--- src/rtl/mem_port_arbiter_if.sv ---
// Bundle of the fetch port, the data port and the shared memory port that
// the arbiter sits between. The slave modport is the arbiter's view; the
// master modport is the view of the requesters/memory driving it.
interface mem_port_arbiter_if #(
    parameter int ADDR_W = 32,
    parameter int DATA_W = 32
);
    // Instruction fetch side
    logic                  if_req;
    logic [ADDR_W-1:0]     if_addr;
    logic                  if_flush;
    logic                  if_ack;
    logic [DATA_W-1:0]     if_rdata;

    // Load/store side
    logic                  dm_req;
    logic                  dm_we;
    logic [ADDR_W-1:0]     dm_addr;
    logic [DATA_W-1:0]     dm_wdata;
    logic [DATA_W/8-1:0]   dm_wstrb;
    logic                  dm_ack;
    logic [DATA_W-1:0]     dm_rdata;

    // Pipeline freeze controls
    logic                  stall_if;
    logic                  stall_mem;

    // Unified memory port
    logic                  mem_req;
    logic                  mem_we;
    logic [ADDR_W-1:0]     mem_addr;
    logic [DATA_W-1:0]     mem_wdata;
    logic [DATA_W/8-1:0]   mem_wstrb;
    logic                  mem_gnt;
    logic                  mem_rvalid;
    logic [DATA_W-1:0]     mem_rdata;

    modport slave (
        input  if_req, if_addr, if_flush,
        output if_ack, if_rdata,
        input  dm_req, dm_we, dm_addr, dm_wdata, dm_wstrb,
        output dm_ack, dm_rdata,
        output stall_if, stall_mem,
        output mem_req, mem_we, mem_addr, mem_wdata, mem_wstrb,
        input  mem_gnt, mem_rvalid, mem_rdata
    );

    modport master (
        output if_req, if_addr, if_flush,
        input  if_ack, if_rdata,
        output dm_req, dm_we, dm_addr, dm_wdata, dm_wstrb,
        input  dm_ack, dm_rdata,
        input  stall_if, stall_mem,
        input  mem_req, mem_we, mem_addr, mem_wdata, mem_wstrb,
        output mem_gnt, mem_rvalid, mem_rdata
    );
endinterface

--- src/rtl/mem_port_arbiter.sv ---
// Shares one memory port between instruction fetch and load/store.
// One transaction in flight at a time: IDLE -> ISSUE -> WAIT -> RESP.
// Data wins arbitration unless fetch has lost STARVE_MAX times in a row.
module mem_port_arbiter #(
    parameter int ADDR_W     = 32,
    parameter int DATA_W     = 32,
    parameter int STARVE_MAX = 4
) (
    input  logic                 clk,
    input  logic                 reset,
    mem_port_arbiter_if.slave    bus
);
    localparam int SW = DATA_W / 8;
    localparam int CW = $clog2(STARVE_MAX + 1);
    localparam logic [CW-1:0] STARVE_TOP = CW'(STARVE_MAX);

    typedef enum logic [1:0] {S_IDLE, S_ISSUE, S_WAIT, S_RESP} state_t;

    state_t             r_state;
    state_t             w_state_nxt;
    logic               r_owner_if;
    logic               r_kill;
    logic [CW-1:0]      r_starve;
    logic               r_mem_we;
    logic [ADDR_W-1:0]  r_mem_addr;
    logic [DATA_W-1:0]  r_mem_wdata;
    logic [SW-1:0]      r_mem_wstrb;
    logic [DATA_W-1:0]  r_if_rdata;
    logic [DATA_W-1:0]  r_dm_rdata;

    logic               w_fetch_elig;
    logic               w_pick_dm;
    logic               w_pick_if;
    logic               w_kill_now;
    logic               w_if_ack;
    logic               w_dm_ack;

    // State register
    always_ff @(posedge clk) begin
        if (reset) r_state <= S_IDLE;
        else       r_state <= w_state_nxt;
    end

    // Arbitration, next-state selection and the ack pulses
    always_comb begin
        w_state_nxt  = r_state;
        w_pick_dm    = 1'b0;
        w_pick_if    = 1'b0;
        w_if_ack     = 1'b0;
        w_dm_ack     = 1'b0;
        w_kill_now   = r_kill;
        w_fetch_elig = bus.if_req & ~bus.if_flush;
        case (r_state)
            S_IDLE: begin
                if (bus.dm_req && !(w_fetch_elig && r_starve == STARVE_TOP)) begin
                    w_pick_dm   = 1'b1;
                    w_state_nxt = S_ISSUE;
                end else if (w_fetch_elig) begin
                    w_pick_if   = 1'b1;
                    w_state_nxt = S_ISSUE;
                end
            end
            S_ISSUE: begin
                // A flush while the fetch is in flight poisons its response
                w_kill_now = r_kill | (r_owner_if & bus.if_flush);
                if (bus.mem_gnt) w_state_nxt = S_WAIT;
            end
            S_WAIT: begin
                w_kill_now = r_kill | (r_owner_if & bus.if_flush);
                if (bus.mem_rvalid) w_state_nxt = S_RESP;
            end
            S_RESP: begin
                w_if_ack    = r_owner_if & ~r_kill & ~bus.if_flush;
                w_dm_ack    = ~r_owner_if;
                w_state_nxt = S_IDLE;
            end
            default: w_state_nxt = S_IDLE;
        endcase
    end

    // Count consecutive fetch losses; a fetch win resets the count
    always_ff @(posedge clk) begin
        if (reset) begin
            r_starve <= '0;
        end else if (w_pick_if) begin
            r_starve <= '0;
        end else if (w_pick_dm && w_fetch_elig && r_starve != STARVE_TOP) begin
            r_starve <= r_starve + CW'(1);
        end
    end

    // Latch the winner's transaction fields and track the kill flag
    always_ff @(posedge clk) begin
        if (reset) begin
            r_owner_if  <= 1'b0;
            r_kill      <= 1'b0;
            r_mem_we    <= 1'b0;
            r_mem_addr  <= '0;
            r_mem_wdata <= '0;
            r_mem_wstrb <= '0;
        end else begin
            if (w_pick_dm) begin
                r_owner_if  <= 1'b0;
                r_mem_we    <= bus.dm_we;
                r_mem_addr  <= bus.dm_addr;
                r_mem_wdata <= bus.dm_wdata;
                r_mem_wstrb <= bus.dm_wstrb;
            end else if (w_pick_if) begin
                r_owner_if  <= 1'b1;
                r_mem_we    <= 1'b0;
                r_mem_addr  <= bus.if_addr;
                r_mem_wdata <= '0;
                r_mem_wstrb <= '0;
            end
            r_kill <= (w_state_nxt == S_IDLE) ? 1'b0 : w_kill_now;
        end
    end

    // Capture read data for the owner; killed fetches and stores leave it alone
    always_ff @(posedge clk) begin
        if (reset) begin
            r_if_rdata <= '0;
            r_dm_rdata <= '0;
        end else if (r_state == S_WAIT && bus.mem_rvalid) begin
            if (r_owner_if) begin
                if (!w_kill_now) r_if_rdata <= bus.mem_rdata;
            end else if (!r_mem_we) begin
                r_dm_rdata <= bus.mem_rdata;
            end
        end
    end

    assign bus.if_ack    = w_if_ack;
    assign bus.dm_ack    = w_dm_ack;
    assign bus.if_rdata  = r_if_rdata;
    assign bus.dm_rdata  = r_dm_rdata;
    assign bus.stall_if  = bus.if_req & ~w_if_ack & ~bus.if_flush;
    assign bus.stall_mem = bus.dm_req & ~w_dm_ack;
    assign bus.mem_req   = (r_state == S_ISSUE);
    assign bus.mem_we    = r_mem_we;
    assign bus.mem_addr  = r_mem_addr;
    assign bus.mem_wdata = r_mem_wdata;
    assign bus.mem_wstrb = r_mem_wstrb;
endmodule

--- src/flat_wrapper.sv ---
// flat-port wrapper written by rule: the top's interface ports become plain ports
module mem_port_arbiter_flat 
#(
    parameter int ADDR_W     = 32,
    parameter int DATA_W     = 32,
    parameter int STARVE_MAX = 4
)
  (clk, reset, bus_if_req, bus_if_addr, bus_if_flush, bus_if_ack, bus_if_rdata, bus_dm_req, bus_dm_we, bus_dm_addr, bus_dm_wdata, bus_dm_wstrb, bus_dm_ack, bus_dm_rdata, bus_stall_if, bus_stall_mem, bus_mem_req, bus_mem_we, bus_mem_addr, bus_mem_wdata, bus_mem_wstrb, bus_mem_gnt, bus_mem_rvalid, bus_mem_rdata);
  mem_port_arbiter_if #(.ADDR_W(ADDR_W), .DATA_W(DATA_W)) bus_i ();
  input  logic clk;
  input  logic reset;
  input wire logic [$bits(bus_i.if_req)-1:0] bus_if_req;
  input wire logic [$bits(bus_i.if_addr)-1:0] bus_if_addr;
  input wire logic [$bits(bus_i.if_flush)-1:0] bus_if_flush;
  output wire logic [$bits(bus_i.if_ack)-1:0] bus_if_ack;
  output wire logic [$bits(bus_i.if_rdata)-1:0] bus_if_rdata;
  input wire logic [$bits(bus_i.dm_req)-1:0] bus_dm_req;
  input wire logic [$bits(bus_i.dm_we)-1:0] bus_dm_we;
  input wire logic [$bits(bus_i.dm_addr)-1:0] bus_dm_addr;
  input wire logic [$bits(bus_i.dm_wdata)-1:0] bus_dm_wdata;
  input wire logic [$bits(bus_i.dm_wstrb)-1:0] bus_dm_wstrb;
  output wire logic [$bits(bus_i.dm_ack)-1:0] bus_dm_ack;
  output wire logic [$bits(bus_i.dm_rdata)-1:0] bus_dm_rdata;
  output wire logic [$bits(bus_i.stall_if)-1:0] bus_stall_if;
  output wire logic [$bits(bus_i.stall_mem)-1:0] bus_stall_mem;
  output wire logic [$bits(bus_i.mem_req)-1:0] bus_mem_req;
  output wire logic [$bits(bus_i.mem_we)-1:0] bus_mem_we;
  output wire logic [$bits(bus_i.mem_addr)-1:0] bus_mem_addr;
  output wire logic [$bits(bus_i.mem_wdata)-1:0] bus_mem_wdata;
  output wire logic [$bits(bus_i.mem_wstrb)-1:0] bus_mem_wstrb;
  input wire logic [$bits(bus_i.mem_gnt)-1:0] bus_mem_gnt;
  input wire logic [$bits(bus_i.mem_rvalid)-1:0] bus_mem_rvalid;
  input wire logic [$bits(bus_i.mem_rdata)-1:0] bus_mem_rdata;
  assign bus_i.if_req = bus_if_req;
  assign bus_i.if_addr = bus_if_addr;
  assign bus_i.if_flush = bus_if_flush;
  assign bus_if_ack = bus_i.if_ack;
  assign bus_if_rdata = bus_i.if_rdata;
  assign bus_i.dm_req = bus_dm_req;
  assign bus_i.dm_we = bus_dm_we;
  assign bus_i.dm_addr = bus_dm_addr;
  assign bus_i.dm_wdata = bus_dm_wdata;
  assign bus_i.dm_wstrb = bus_dm_wstrb;
  assign bus_dm_ack = bus_i.dm_ack;
  assign bus_dm_rdata = bus_i.dm_rdata;
  assign bus_stall_if = bus_i.stall_if;
  assign bus_stall_mem = bus_i.stall_mem;
  assign bus_mem_req = bus_i.mem_req;
  assign bus_mem_we = bus_i.mem_we;
  assign bus_mem_addr = bus_i.mem_addr;
  assign bus_mem_wdata = bus_i.mem_wdata;
  assign bus_mem_wstrb = bus_i.mem_wstrb;
  assign bus_i.mem_gnt = bus_mem_gnt;
  assign bus_i.mem_rvalid = bus_mem_rvalid;
  assign bus_i.mem_rdata = bus_mem_rdata;
  mem_port_arbiter #(.ADDR_W(ADDR_W), .DATA_W(DATA_W), .STARVE_MAX(STARVE_MAX)) u_core (.clk(clk), .reset(reset), .bus(bus_i));
endmodule
--- config.mk ---
export PLATFORM = ihp-sg13g2
export DESIGN_NAME = mem_port_arbiter_flat
export DESIGN_NICKNAME = d
export VERILOG_FILES = /design/src/rtl/mem_port_arbiter_if.sv /design/src/rtl/mem_port_arbiter.sv /design/src/flat_wrapper.sv
export SDC_FILE = /design/constraint.sdc
export NUM_CORES = 1
export LEC_CHECK = 0
export BUFFER_PORTS_ARGS = -buffer_cell sg13g2_buf_2
export CELL_PAD_IN_SITES_DETAIL_PLACEMENT = 1
export CELL_PAD_IN_SITES_GLOBAL_PLACEMENT = 1
export CORE_MARGIN = 20
export CORE_UTILIZATION = 39
export CTS_CLUSTER_DIAMETER = 150
export DETAILED_ROUTE_END_ITERATION = 8
export PLACE_DENSITY_LB_ADDON = 0.08
export SETUP_SLACK_MARGIN = 0.4
export SLEW_MARGIN = 20
export SYNTH_ARGS = -nofsm -noshare
export SYNTH_HDL_FRONTEND = slang
export SYNTH_SLANG_ARGS = --single-unit
--- constraint.sdc ---
create_clock -name clk -period 1.11 [get_ports clk]
set_input_delay 0.1665 -clock clk [delete_from_list [all_inputs] [get_ports clk]]
set_output_delay 0.1665 -clock clk [all_outputs]
set_load 0.005 [all_outputs]
==> results of run 1 <==
## logic make-up after synthesis
| family | count (synthesis) | share of synthesized area, % |
|---|---|---|
| AND/OR/NAND/NOR | 268 | 19.3 |
| AO/OA/AOI/OAI | 245 | 19.1 |
| flip-flops | 140 | 54.6 |
| buffers and inverters | 76 | 6.82 |
| XOR/XNOR | 1 | 0.116 |
| other | 1 | 0.0578 |
## through the flow
| step | cells | setup TNS (ns) | setup slack [ns] | utilization (%) | area [µm²] |
|---|---|---|---|---|---|
| after floorplan | 870 | 0 | 0.141 | - | 13900 |
| after global placement | 1201 | -0.716 | -0.0492 | 54.2 | 16900 |
| after detailed placement | 1201 | -1.59 | -0.0814 | 54.2 | 16900 |
| after CTS | 1487 | 0 | 0.00133 | 71.9 | 22400 |
## synthesized netlist by cell type
cell type / instances / share of area (%)
nand2_1: 109 / 6.3
nor3_2: 2 / 0.26
nand3_1: 37 / 2.7
a21o_1: 1 / 0.10
nor4_1: 1 / 0.087
nand2_2: 30 / 2.6
o21ai_1: 69 / 5.0
a21oi_2: 31 / 3.6
or3_1: 3 / 0.30
buf_8: 14 / 2.6
and3_1: 32 / 3.2
nor2_1: 10 / 0.58
nand3b_1: 1 / 0.10
inv_1: 5 / 0.22
a21oi_1: 144 / 10
buf_4: 5 / 0.58
dfrbpq_1: 140 / 55
or2_1: 1 / 0.072
buf_2: 27 / 2.0
and2_1: 1 / 0.072
nand4_1: 1 / 0.087
xor2_1: 1 / 0.12
nor3_1: 2 / 0.14
tiehi: 1 / 0.058
nand2b_1: 38 / 2.7
buf_1: 25 / 1.4
## repair_timing
action                                  CTS
pin swaps                                98
hold buffers                            101
endpoints found under the setup margin  277
endpoints found under the hold margin   133
setup buffers                           124
gates resized for setup                 211
==> impl_metrics.tcl, run 1 <==
set metrics [dict create \
    failing_step "global routing (5_1_grt)" \
    num_rows 46 \
    antenna_found_initial 0 \
    outcome "aborted with a tool error" \
    grt_max_degree 17 \
    port_buffers 277 \
    ys_warn_count 1 \
    htreeDepth 5 \
    synth_area_um2 12600 \
    cts.path.max_buffers 3 \
    die_w_um 219 \
    initial_core_util_pct 40.3 \
    syn_inst 731 \
    postGrtWorstEndpoint "bus_if_ack" \
    cts.sink_count 140 \
    dieHeight_um 219 \
    ioPinCount 278 \
    synth_area_per_cell_um2 17.2 \
    synth.distinct_cells 26 \
    worst-ep-kind "top-level output" \
    dp_hpwl_um 29100 \
    seq_area_frac_synth_pct 54.6 \
    ys_ff_latch 140 \
    cts_buffers 49 \
    place_congestion 0.597 \
    firstError "[ERROR DPL-0033] detailed placement checks failed during check placement." \
    root_buffer "buf_8" \
]
==> run 2, diff against run 1 <==
Settings changed: CELL_PAD_IN_SITES_DETAIL_PLACEMENT 1 to unset, CELL_PAD_IN_SITES_GLOBAL_PLACEMENT 1 to unset, CORE_UTILIZATION 39 to 33, CTS_CLUSTER_DIAMETER 150 to unset, PLACE_DENSITY_LB_ADDON 0.08 to 0.15, SETUP_SLACK_MARGIN 0.4 to unset.
==> impl_metrics.tcl, run 2 <==
set metrics [dict create \
    drive_above_1_share_pct 39.3 \
    synth_common_cells "144 x a21oi_1, 140 x dfrbpq_1, 109 x nand2_1, 69 x o21ai_1, 38 x nand2b_1" \
    hold_class "input pin to register" \
    min_path_cells 4 \
    avgViaCountPerCell 4.97 \
    synth.distinct_cells 26 \
    drt-metal2-wl_um 18600 \
    cpPeakStageDelay_ns 0.20 \
    outcome "finished, violations left" \
    hold_viol 0 \
    synth_top_cell_area_share_pct 54.6 \
    dieArea_um2 55200 \
    final_cell_mix "310 x buf_2, 140 x tiehi, 138 x dfrbpq_1, 121 x a21oi_1, 102 x dlygate4sd3_1" \
    port_buffers 277 \
    clkTransAtPathRegs_ns 0.03 \
    drv_fanout 1 \
    syn_inst 731 \
    clkLatencyLatePin_ns 0.37 \
    seq_area_frac_synth_pct 54.6 \
    avgRoutedWirePerCell_um 26.1 \
    ff_latch_area_um2 6860 \
    cts_buffers 49 \
    tapCellCount 0 \
    cts.path.max_buffers 3 \
    slowest_stage "dfrbpq_2" \
    arrival_ns 0.98 \
    dr.pass1.iters 4 \
    area_growth_pct 68.4 \
    place_congestion 0.579 \
    slew_viol_final 0 \
    peakVddDrop_mv 14.8 \
    fin_crit_ns 1.14 \
    grt_max_degree 17 \
    drt_iter0_markers 305 \
    utilization_pct 57.5 \
    grt-ovfl-total 0 \
    cts_tree "built" \
    ys_ff_latch 140 \
    core_um2 36700 \
    cp.depth 5 \
    cp_cell_sequence "buf_8 -> nand2_2 -> buf_1 -> nor3_2 -> buf_2" \
    multiInputGateArea_um2 5050 \
    skew_ns 0.00506 \
    dr_wl_metal3_um 17100 \
    fmax_mhz 875 \
    n_fill_cell 2004 \
    pre_cts_ws_ns -0.130 \
    dr_wl_metal4_um 547 \
    root_buffer "buf_8" \
    max_cap_violations 0 \
    postRouteAntennaNets 0 \
    num_rows 50 \
    die_w_um 235 \
    synth_area_um2 12600 \
    whs_ns 0.0873 \
    synth_area_per_cell_um2 17.2 \
    worst_slack_ns -0.0324 \
    gr-usage-all-layers_pct 8.50 \
    rsz0062_at_grt "yes" \
    r2r-start "u_core.r_state[1]$_SDFF_PP0_" \
    setup_violations 33 \
    antenna_found_initial 0 \
    ioPinCount 278 \
    violations "fanout limit, setup timing" \
    dp_hpwl_um 28000 \
    maxSlewHeadroom_pct 90.8 \
    grt_pass1_vias 7623 \
    mostFrequentLayoutCell "buf_2" \
    leakagePower_nw 1160 \
    ff2ff_path_depth 8 \
    cp_top_family "buffers and inverters" \
    crit_path_start "u_core.r_state[0]$_SDFF_PP0_" \
    ys_warn_count 1 \
    route.detailed.drc 0 \
    cts.sink_count 140 \
    min_from "bus_dm_addr[17]" \
    yosys-top-cells-area "dfrbpq_1 55%, a21oi_1 10%, nand2_1 6.3%" \
    cp.buffers_inverters 3 \
    critPathRequiredTime_ns 0.94 \
    vias 6903 \
    initial_core_util_pct 34.2 \
    grt_pass1_wl_um 53500 \
    worst_setup_path_end_kind "primary output" \
    p_per_area_nw_per_um2 721 \
    start_kind "register" \
    antenna_cells 0 \
    htreeDepth 5 \
    post-route-period-util_pct 103 \
    tightest_slew_ns 0.230 \
    dieHeight_um 235 \
    crit_fanout 3 \
    nets 1518 \
    crit_type "register to primary output" \
    yosysMostFrequentCell "a21oi_1" \
    synthFlopType "dfrbpq_1" \
    wl_um 36300 \
    yosys.area.top_type "dfrbpq_1" \
    setup_tns_ns -0.346 \
    top_layer "Metal4" \
]
-- run 2: cell counts after synthesis --
Identical to the previous run, type by type.
-- run 2: cell families (layout without fill, tap and decap cells) --
family | after synthesis | in the layout | synth area share (%)
xor gates and xnor gates | 1 | 1 | 0.116
AOI/OAI and AO/OA | 245 | 245 | 19.1
buffers and inverters | 76 | 594 | 6.82
other | 1 | 140 | 0.0578
and+or+nand+nor | 268 | 268 | 19.3
DFF | 140 | 140 | 54.6
-- run 2: power breakdown --
part	internal, mW	switching [mW]
Combinational	0.977	0.791
Sequential	7.18	0.0986
Clock	4.30	1.88
-- run 2: final timing paths --
check                                           to  slack [ns]
max                                     bus_if_ack       -0.03
min           u_core.bus.mem_addr[17]$_SDFFE_PP0P_        0.09
max reg2reg   u_core.bus.dm_rdata[10]$_SDFFE_PP0P_       -0.03
min reg2reg  u_core.bus.mem_wdata[10]$_SDFFE_PP0P_        0.30
-- run 2: through the flow --
step	instances	power, mW	cell area, µm²
final	1388	15.2	21100
after global routing	1388	15.8	21100
after CTS	1372	15.2	20300
after detailed placement	1206	8.72	16900
after global placement	1205	8.72	16800
after floorplan	870	7.91	13600
-- run 2: worst reg2reg max path, stage delays in order, from the launching register on --
cell	delay, ns
dfrbpq_2	0.21
nand3b_1	0.14
buf_2	0.12
buf_8	0.08
nor3_2	0.11
buf_8	0.14
buf_16	0.10
nand2_2	0.05
a21oi_2	0.07
-- run 2: cell type report --
cell class              count  area share (%)
clock buffers              49            7.12
clock inverters            12           0.309
inverters                   5           0.129
multi-input cells         514            23.9
flip-flops and latches    140            32.5
tie cells                 140            4.81
repair buffers            528            31.3
-- run 2: metal layers --
layer	up-vias	track usage [%]
Metal1	3779	-
Metal2	3059	19.9
Metal3	65	14.5
Metal4	0	0.151
Metal5	-	0
-- run 2: what timing repair did --
action                                  4_1_cts  5_1_grt
endpoints found under the hold margin       134        0
hold buffers                                102        0
pin swaps                                     3       43
endpoints found under the setup margin       45      126
gates resized for setup                      32       97
setup buffers                                 3       16
(Power assumes the default switching activity.)
==> run 3, diff against run 2 <==
Settings changed: CTS_BUF_LIST set to sg13g2_buf_4 sg13g2_buf_8.
==> impl_metrics.tcl, run 3 (synthesis results as in run 2) <==
set metrics [dict create \
    ff2ff_path_depth 7 \
    start_kind "register" \
    violations "fanout limit" \
    grt_max_degree 17 \
    arrival_ns 1.26 \
    num_rows 50 \
    antenna_cells 0 \
    area_growth_pct 48.5 \
    setup_violations 0 \
    slowest_stage "or3_2" \
    utilization_pct 50.7 \
    final_cell_mix "305 x buf_2, 140 x a21oi_1, 140 x tiehi, 138 x dfrbpq_1, 90 x buf_8" \
    p_total_mw 13.7 \
    root_buffer "buf_8" \
    antenna_found_initial 0 \
    grt_pass1_wl_um 50900 \
    crit_fanout 6 \
    wl_um 34600 \
    dp_hpwl_um 28000 \
    drive_above_1_share_pct 40.9 \
    fin_crit_ns 1.08 \
    p_switching_mw 2.53 \
    core_um2 36700 \
    ioPinCount 278 \
    postRouteAntennaNets 0 \
    p_clk_share_pct 36.3 \
    mostFrequentLayoutCell "buf_2" \
    clkTransAtPathRegs_ns 0.03 \
    maxSlewHeadroom_pct 91.2 \
    die_w_um 235 \
    cpPeakStageDelay_ns 0.21 \
    dieHeight_um 235 \
    worst_setup_path_end_kind "register" \
    peakVddDrop_mv 17.6 \
    hold_end "u_core.bus.dm_rdata[19]$_SDFFE_PP0P_" \
    vias 6488 \
    dieArea_um2 55200 \
    avgViaCountPerCell 5.09 \
    r2r_slack_ns 0.03 \
    drt_iter0_markers 269 \
    min_from "bus_mem_rdata[19]" \
    skew_ns 0.00455 \
    tapCellCount 0 \
    dr.pass1.iters 4 \
    p_seq_share_pct 53.2 \
    cp_cell_sequence "nand3b_1 -> buf_2 -> or3_2 -> buf_16 -> buf_8 -> nand2_1 -> a21oi_2" \
    htreeDepth 5 \
    initial_core_util_pct 34.2 \
    clkLatencyLatePin_ns 0.30 \
    p_int_mw 11.2 \
    grt-ovfl-total 0 \
    nets 1405 \
    swShare_pct 18.5 \
    drv_fanout 1 \
    hold_class "input pin to register" \
    r2r-start "u_core.r_state[0]$_SDFF_PP0_" \
    grt_pass1_vias 7156 \
    cp.buffers_inverters 3 \
    p_comb_share_pct 10.5 \
    slew_viol_final 0 \
    r2r-end "u_core.bus.dm_rdata[23]$_SDFFE_PP0P_" \
    cts.sink_count 140 \
    cts.path.max_buffers 3 \
    n_fill_cell 2190 \
    outcome "finished, violations left" \
    leakagePower_nw 1250 \
    cts_tree "built" \
    hold_viol 0 \
    p_per_area_nw_per_um2 734 \
    max_cap_violations 0 \
    place_congestion 0.579 \
    tightest_slew_ns 0.221 \
    cp_top_family "simple AND/OR/NAND/NOR gates" \
    route.detailed.drc 0 \
    cts_buffers 49 \
    fmax_mhz 924 \
    top_layer "Metal4" \
    port_buffers 277 \
    dr_wl_metal4_um 339 \
    dr_wl_metal3_um 16900 \
    rsz0062_at_grt "yes" \
    holdBufCountCts 0 \
    gr-usage-all-layers_pct 8.18 \
    critPathRequiredTime_ns 1.29 \
    post-route-period-util_pct 97.5 \
    crit_type "register to register" \
    min_path_cells 3 \
    drt-metal2-wl_um 17400 \
    avgRoutedWirePerCell_um 27.2 \
]
-- run 3: worst max path at each step --
stage / start / to / cells after the start
2_1_floorplan: u_core.r_starve[0]$_SDFFE_PP0P_ / u_core.bus.mem_wstrb[2]$_SDFFE_PP0P_ / 8
3_3_place_gp: bus_if_flush / u_core.bus.mem_addr[0]$_SDFFE_PP0P_ / 7
3_5_place_dp: u_core.r_state[1]$_SDFF_PP0_ / u_core.bus.if_rdata[27]$_SDFFE_PP0P_ / 8
4_1_cts: u_core.r_state[1]$_SDFF_PP0_ / u_core.bus.if_rdata[27]$_SDFFE_PP0P_ / 8
5_1_grt: u_core.r_state[0]$_SDFF_PP0_ / u_core.bus.if_rdata[27]$_SDFFE_PP0P_ / 8
6_report: u_core.r_state[0]$_SDFF_PP0_ / u_core.bus.dm_rdata[23]$_SDFFE_PP0P_ / 7
-- run 3: per-layer routing --
| layer | global-route usage (%) | vias up |
|---|---|---|
| Metal1 | - | 3545 |
| Metal2 | 18.6 | 2897 |
| Metal3 | 14.5 | 46 |
| Metal4 | 0 | 0 |
| Metal5 | 0 | - |
-- run 3: worst reg2reg max path: stages (launching register included) --
cell,delay [ns]
dfrbpq_2,0.20
nand3b_1,0.15
buf_2,0.12
or3_2,0.21
buf_16,0.10
buf_8,0.08
nand2_1,0.05
a21oi_2,0.05
-- run 3: cell type report --
type	instances	area, µm²	share of cell area, %
inverters	5	27.2	0.146
clock buffers	49	1160	6.20
repair buffers	415	4510	24.2
multi-input cells	514	5000	26.8
tie cells	140	1020	5.45
flip-flops and latches	140	6860	36.8
clock inverters	12	65.3	0.351
-- run 3: timing repair --
action                                  4_1_cts  5_1_grt
pin swaps                                     2       24
resized for setup                            17       67
cloned                                        0        0
setup buffers                                 1        7
endpoints found under the setup margin       42       62
-- run 3: power groups by stage --
stage	registers, mW	clock network, mW	logic (mW)
final	7.28	4.96	1.44
after global routing	7.30	5.33	1.59
after CTS	7.28	5.04	1.41
after detailed placement	7.33	0	1.39
after global placement	7.33	0	1.39
after floorplan	7.32	0	0.594
-- run 3: metrics by stage --
stage / hold slack, ns / TNS (ns) / setup WS [ns] / area [µm²] / cells
after detailed placement: 0.292 / -1.24 / -0.130 / 16900 / 1206
after floorplan: 0.266 / 0 / 0.134 / 13600 / 870
after global routing: 0.000310 / -1.09 / -0.0411 / 18600 / 1275
final: 0.0365 / 0 / 0.0282 / 18600 / 1275
after CTS: 0.00960 / 0 / 0.00724 / 18200 / 1268
after global placement: 0.286 / -0.0305 / -0.00884 / 16800 / 1205
==> run 4, diff against run 3 <==
Settings changed: ABC_AREA set to 1.
==> impl_metrics.tcl, run 4 <==
set metrics [dict create \
    peakVddDrop_mv 13.1 \
    antenna_cells 0 \
    drt_iter0_markers 240 \
    outcome "finished, violations left" \
    worst_setup_path_end_kind "register" \
    dr_wl_metal3_um 15700 \
    tightest_slew_ns 0.206 \
    synth_xor_area_share_pct 0.225 \
    grt_pass1_wl_um 48700 \
    avgRoutedWirePerCell_um 23.3 \
    yosys-top-cells-area "dfrbpq_1 53%, nand2_1 9.0%, a21oi_1 8.4%" \
    synth_top_cell_area_share_pct 53.1 \
    setup_tns_ns 0 \
    r2r-start "u_core.r_state[1]$_SDFF_PP0_" \
    multiInputGateArea_um2 4450 \
    setup_violations 0 \
    seq_area_frac_synth_pct 53.1 \
    port_buffers 277 \
    hold_class "input pin to register" \
    htreeDepth 5 \
    tapCellCount 0 \
    dieArea_um2 56600 \
    grt-ovfl-total 0 \
    initial_core_util_pct 34.0 \
    yosysMostFrequentCell "nand2_1" \
    synth.distinct_cells 23 \
    synthSimpleGateAreaFrac_pct 18.9 \
    drv_fanout 1 \
    mostFrequentLayoutCell "buf_2" \
    dr.pass1.iters 4 \
    antenna_found_initial 0 \
    grt_max_degree 17 \
    ff_latch_area_um2 6860 \
    yosys.area.top_type "dfrbpq_1" \
    hold_viol 0 \
    cts_tree "built" \
    avgViaCountPerCell 4.76 \
    cts_buffers 49 \
    cts.path.max_buffers 3 \
    drt-metal2-wl_um 16300 \
    pre_cts_ws_ns -0.140 \
    synth_compound_area_share_pct 15.2 \
    grt_pass1_vias 7058 \
    fin_crit_ns 1.10 \
    crit_fanout 8 \
    ioPinCount 278 \
    synth_area_um2 12900 \
    drive_above_1_share_pct 32.9 \
    num_rows 51 \
    synth_comb_area_leader "simple AND/OR/NAND/NOR gates" \
    synth_common_cells "161 x nand2_1, 140 x dfrbpq_1, 136 x inv_1, 119 x a21oi_1, 68 x nand3_1" \
    leakagePower_nw 1330 \
    area_growth_pct 42.6 \
    clkTransAtPathRegs_ns 0.03 \
    syn_inst 852 \
    utilization_pct 48.4 \
    wl_um 32300 \
    place_congestion 0.588 \
    core_um2 38000 \
    rsz0062_at_grt "yes" \
    die_w_um 238 \
    synthFlopType "dfrbpq_1" \
    synthMuxAreaShare_pct 0 \
    start_kind "register" \
    p_per_area_nw_per_um2 744 \
    r2r_slack_ns 0.01 \
    crit_path_start "u_core.r_state[1]$_SDFF_PP0_" \
    ff2ff_path_depth 9 \
    nets 1520 \
    gr-usage-all-layers_pct 7.54 \
    ys_warn_count 1 \
    clkLatencyLatePin_ns 0.31 \
    endpoint "u_core.bus.dm_rdata[26]$_SDFFE_PP0P_" \
    root_buffer "buf_8" \
    violations "fanout limit" \
    skew_ns 0.0161 \
    cts.sink_count 140 \
    fmax_mhz 911 \
    dieHeight_um 238 \
    critPathRequiredTime_ns 1.30 \
    dr_wl_metal4_um 278 \
    r2r-end "u_core.bus.dm_rdata[26]$_SDFFE_PP0P_" \
    max_cap_violations 0 \
    vias 6622 \
    postRouteAntennaNets 0 \
    slew_viol_final 0 \
    route.detailed.drc 0 \
    post-route-period-util_pct 98.8 \
    final_cell_mix "303 x buf_2, 159 x nand2_1, 148 x inv_1, 140 x tiehi, 138 x dfrbpq_1" \
    worst_slack_ns 0.0129 \
    synth_area_per_cell_um2 15.2 \
    ys_ff_latch 140 \
    n_fill_cell 2340 \
    maxSlewHeadroom_pct 91.8 \
    crit_type "register to register" \
    arrival_ns 1.29 \
    dp_hpwl_um 26100 \
]
[run 4: cell types whose count changed in the layout (fill, tap and decap cells not counted), moves of 8 or more]
cell and change:
inv_1 +131, nand2_1 +86, nand2_2 -41, nand2b_1 -38, and3_1 -32, nor2_1 +32, nand3_1 +31, a21oi_1 -21
a21oi_2 -15, buf_8 -14, buf_4 +8
[run 4: how the worst min path moves through the flow]
stage / start / endpoint / slack (ns) / depth (start not counted)
floorplan: u_core.r_kill$_SDFF_PP0_ / u_core.r_kill$_SDFF_PP0_ / 0.27 / 2
global placement: u_core.bus.dm_rdata[1]$_SDFFE_PP0P_ / u_core.bus.dm_rdata[1]$_SDFFE_PP0P_ / 0.28 / 2
detailed placement: u_core.bus.if_rdata[31]$_SDFFE_PP0P_ / u_core.bus.if_rdata[31]$_SDFFE_PP0P_ / 0.28 / 2
CTS: bus_dm_wdata[18] / u_core.bus.mem_wdata[18]$_SDFFE_PP0P_ / 0.004 / 3
global route: bus_dm_wdata[5] / u_core.bus.mem_wdata[5]$_SDFFE_PP0P_ / 0.0008 / 3
finish: bus_dm_wdata[6] / u_core.bus.mem_wdata[6]$_SDFFE_PP0P_ / 0.03 / 3
[run 4: final cells by class]
type	instances	share of cell area, %
timing repair buffer	399	22.2
tie	140	5.52
clock inverter	12	0.355
inverter	140	4.24
clock buffer	49	6.28
sequential	140	37.3
multi-input combinational	510	24.1
[run 4: stage by stage]
| stage | std cells | hold slack [ns] | instance area (µm²) | total power [mW] |
|---|---|---|---|---|
| 4_1_cts | 1378 | 0.00382 | 18200 | 13.8 |
| 3_3_place_gp | 1316 | 0.277 | 16900 | 8.75 |
| 5_1_grt | 1390 | 0.000766 | 18400 | 14.3 |
| 3_5_place_dp | 1317 | 0.277 | 16900 | 8.76 |
| 2_1_floorplan | 991 | 0.269 | 13900 | 8.05 |
| 6_report | 1390 | 0.0330 | 18400 | 13.7 |
[run 4: cell families (layout without fill, tap and decap cells)]
kind of cell / count (synthesis) / count (layout)
and+or+nand+nor: 304 / 304
xor gates and xnor gates: 2 / 2
other: 1 / 140
buffers and inverters: 201 / 600
AOI/OAI and AO/OA: 204 / 204
DFF: 140 / 140
[run 4: where the power goes]
part           switching (mW)  internal, mW
sequential              0.108          7.21
combinational           0.729         0.685
clock                    1.70          3.26
[run 4: repair_timing]
action	in CTS	in global routing
cloned	0	0
resized for setup	7	23
endpoints found under the hold margin	0	2
setup buffers	0	11
pin swaps	0	8
setup endpoints to repair	8	80
hold buffers	0	2
[run 4: metal layers]
metal / track usage, % / part of all wire (%)
Metal5: 0 / 0
Metal3: 13.4 / 49
Metal2: 17.2 / 50
Metal4: 0 / 0.86
[run 4: worst max-delay path, cell delays in order, from the launching register on]
cell	delay (ns)
dfrbpq_2	0.19
nor2b_2	0.12
buf_2	0.09
nand3_1	0.11
buf_8	0.12
buf_8	0.07
buf_8	0.08
buf_4	0.08
o21ai_1	0.08
a21oi_1	0.04
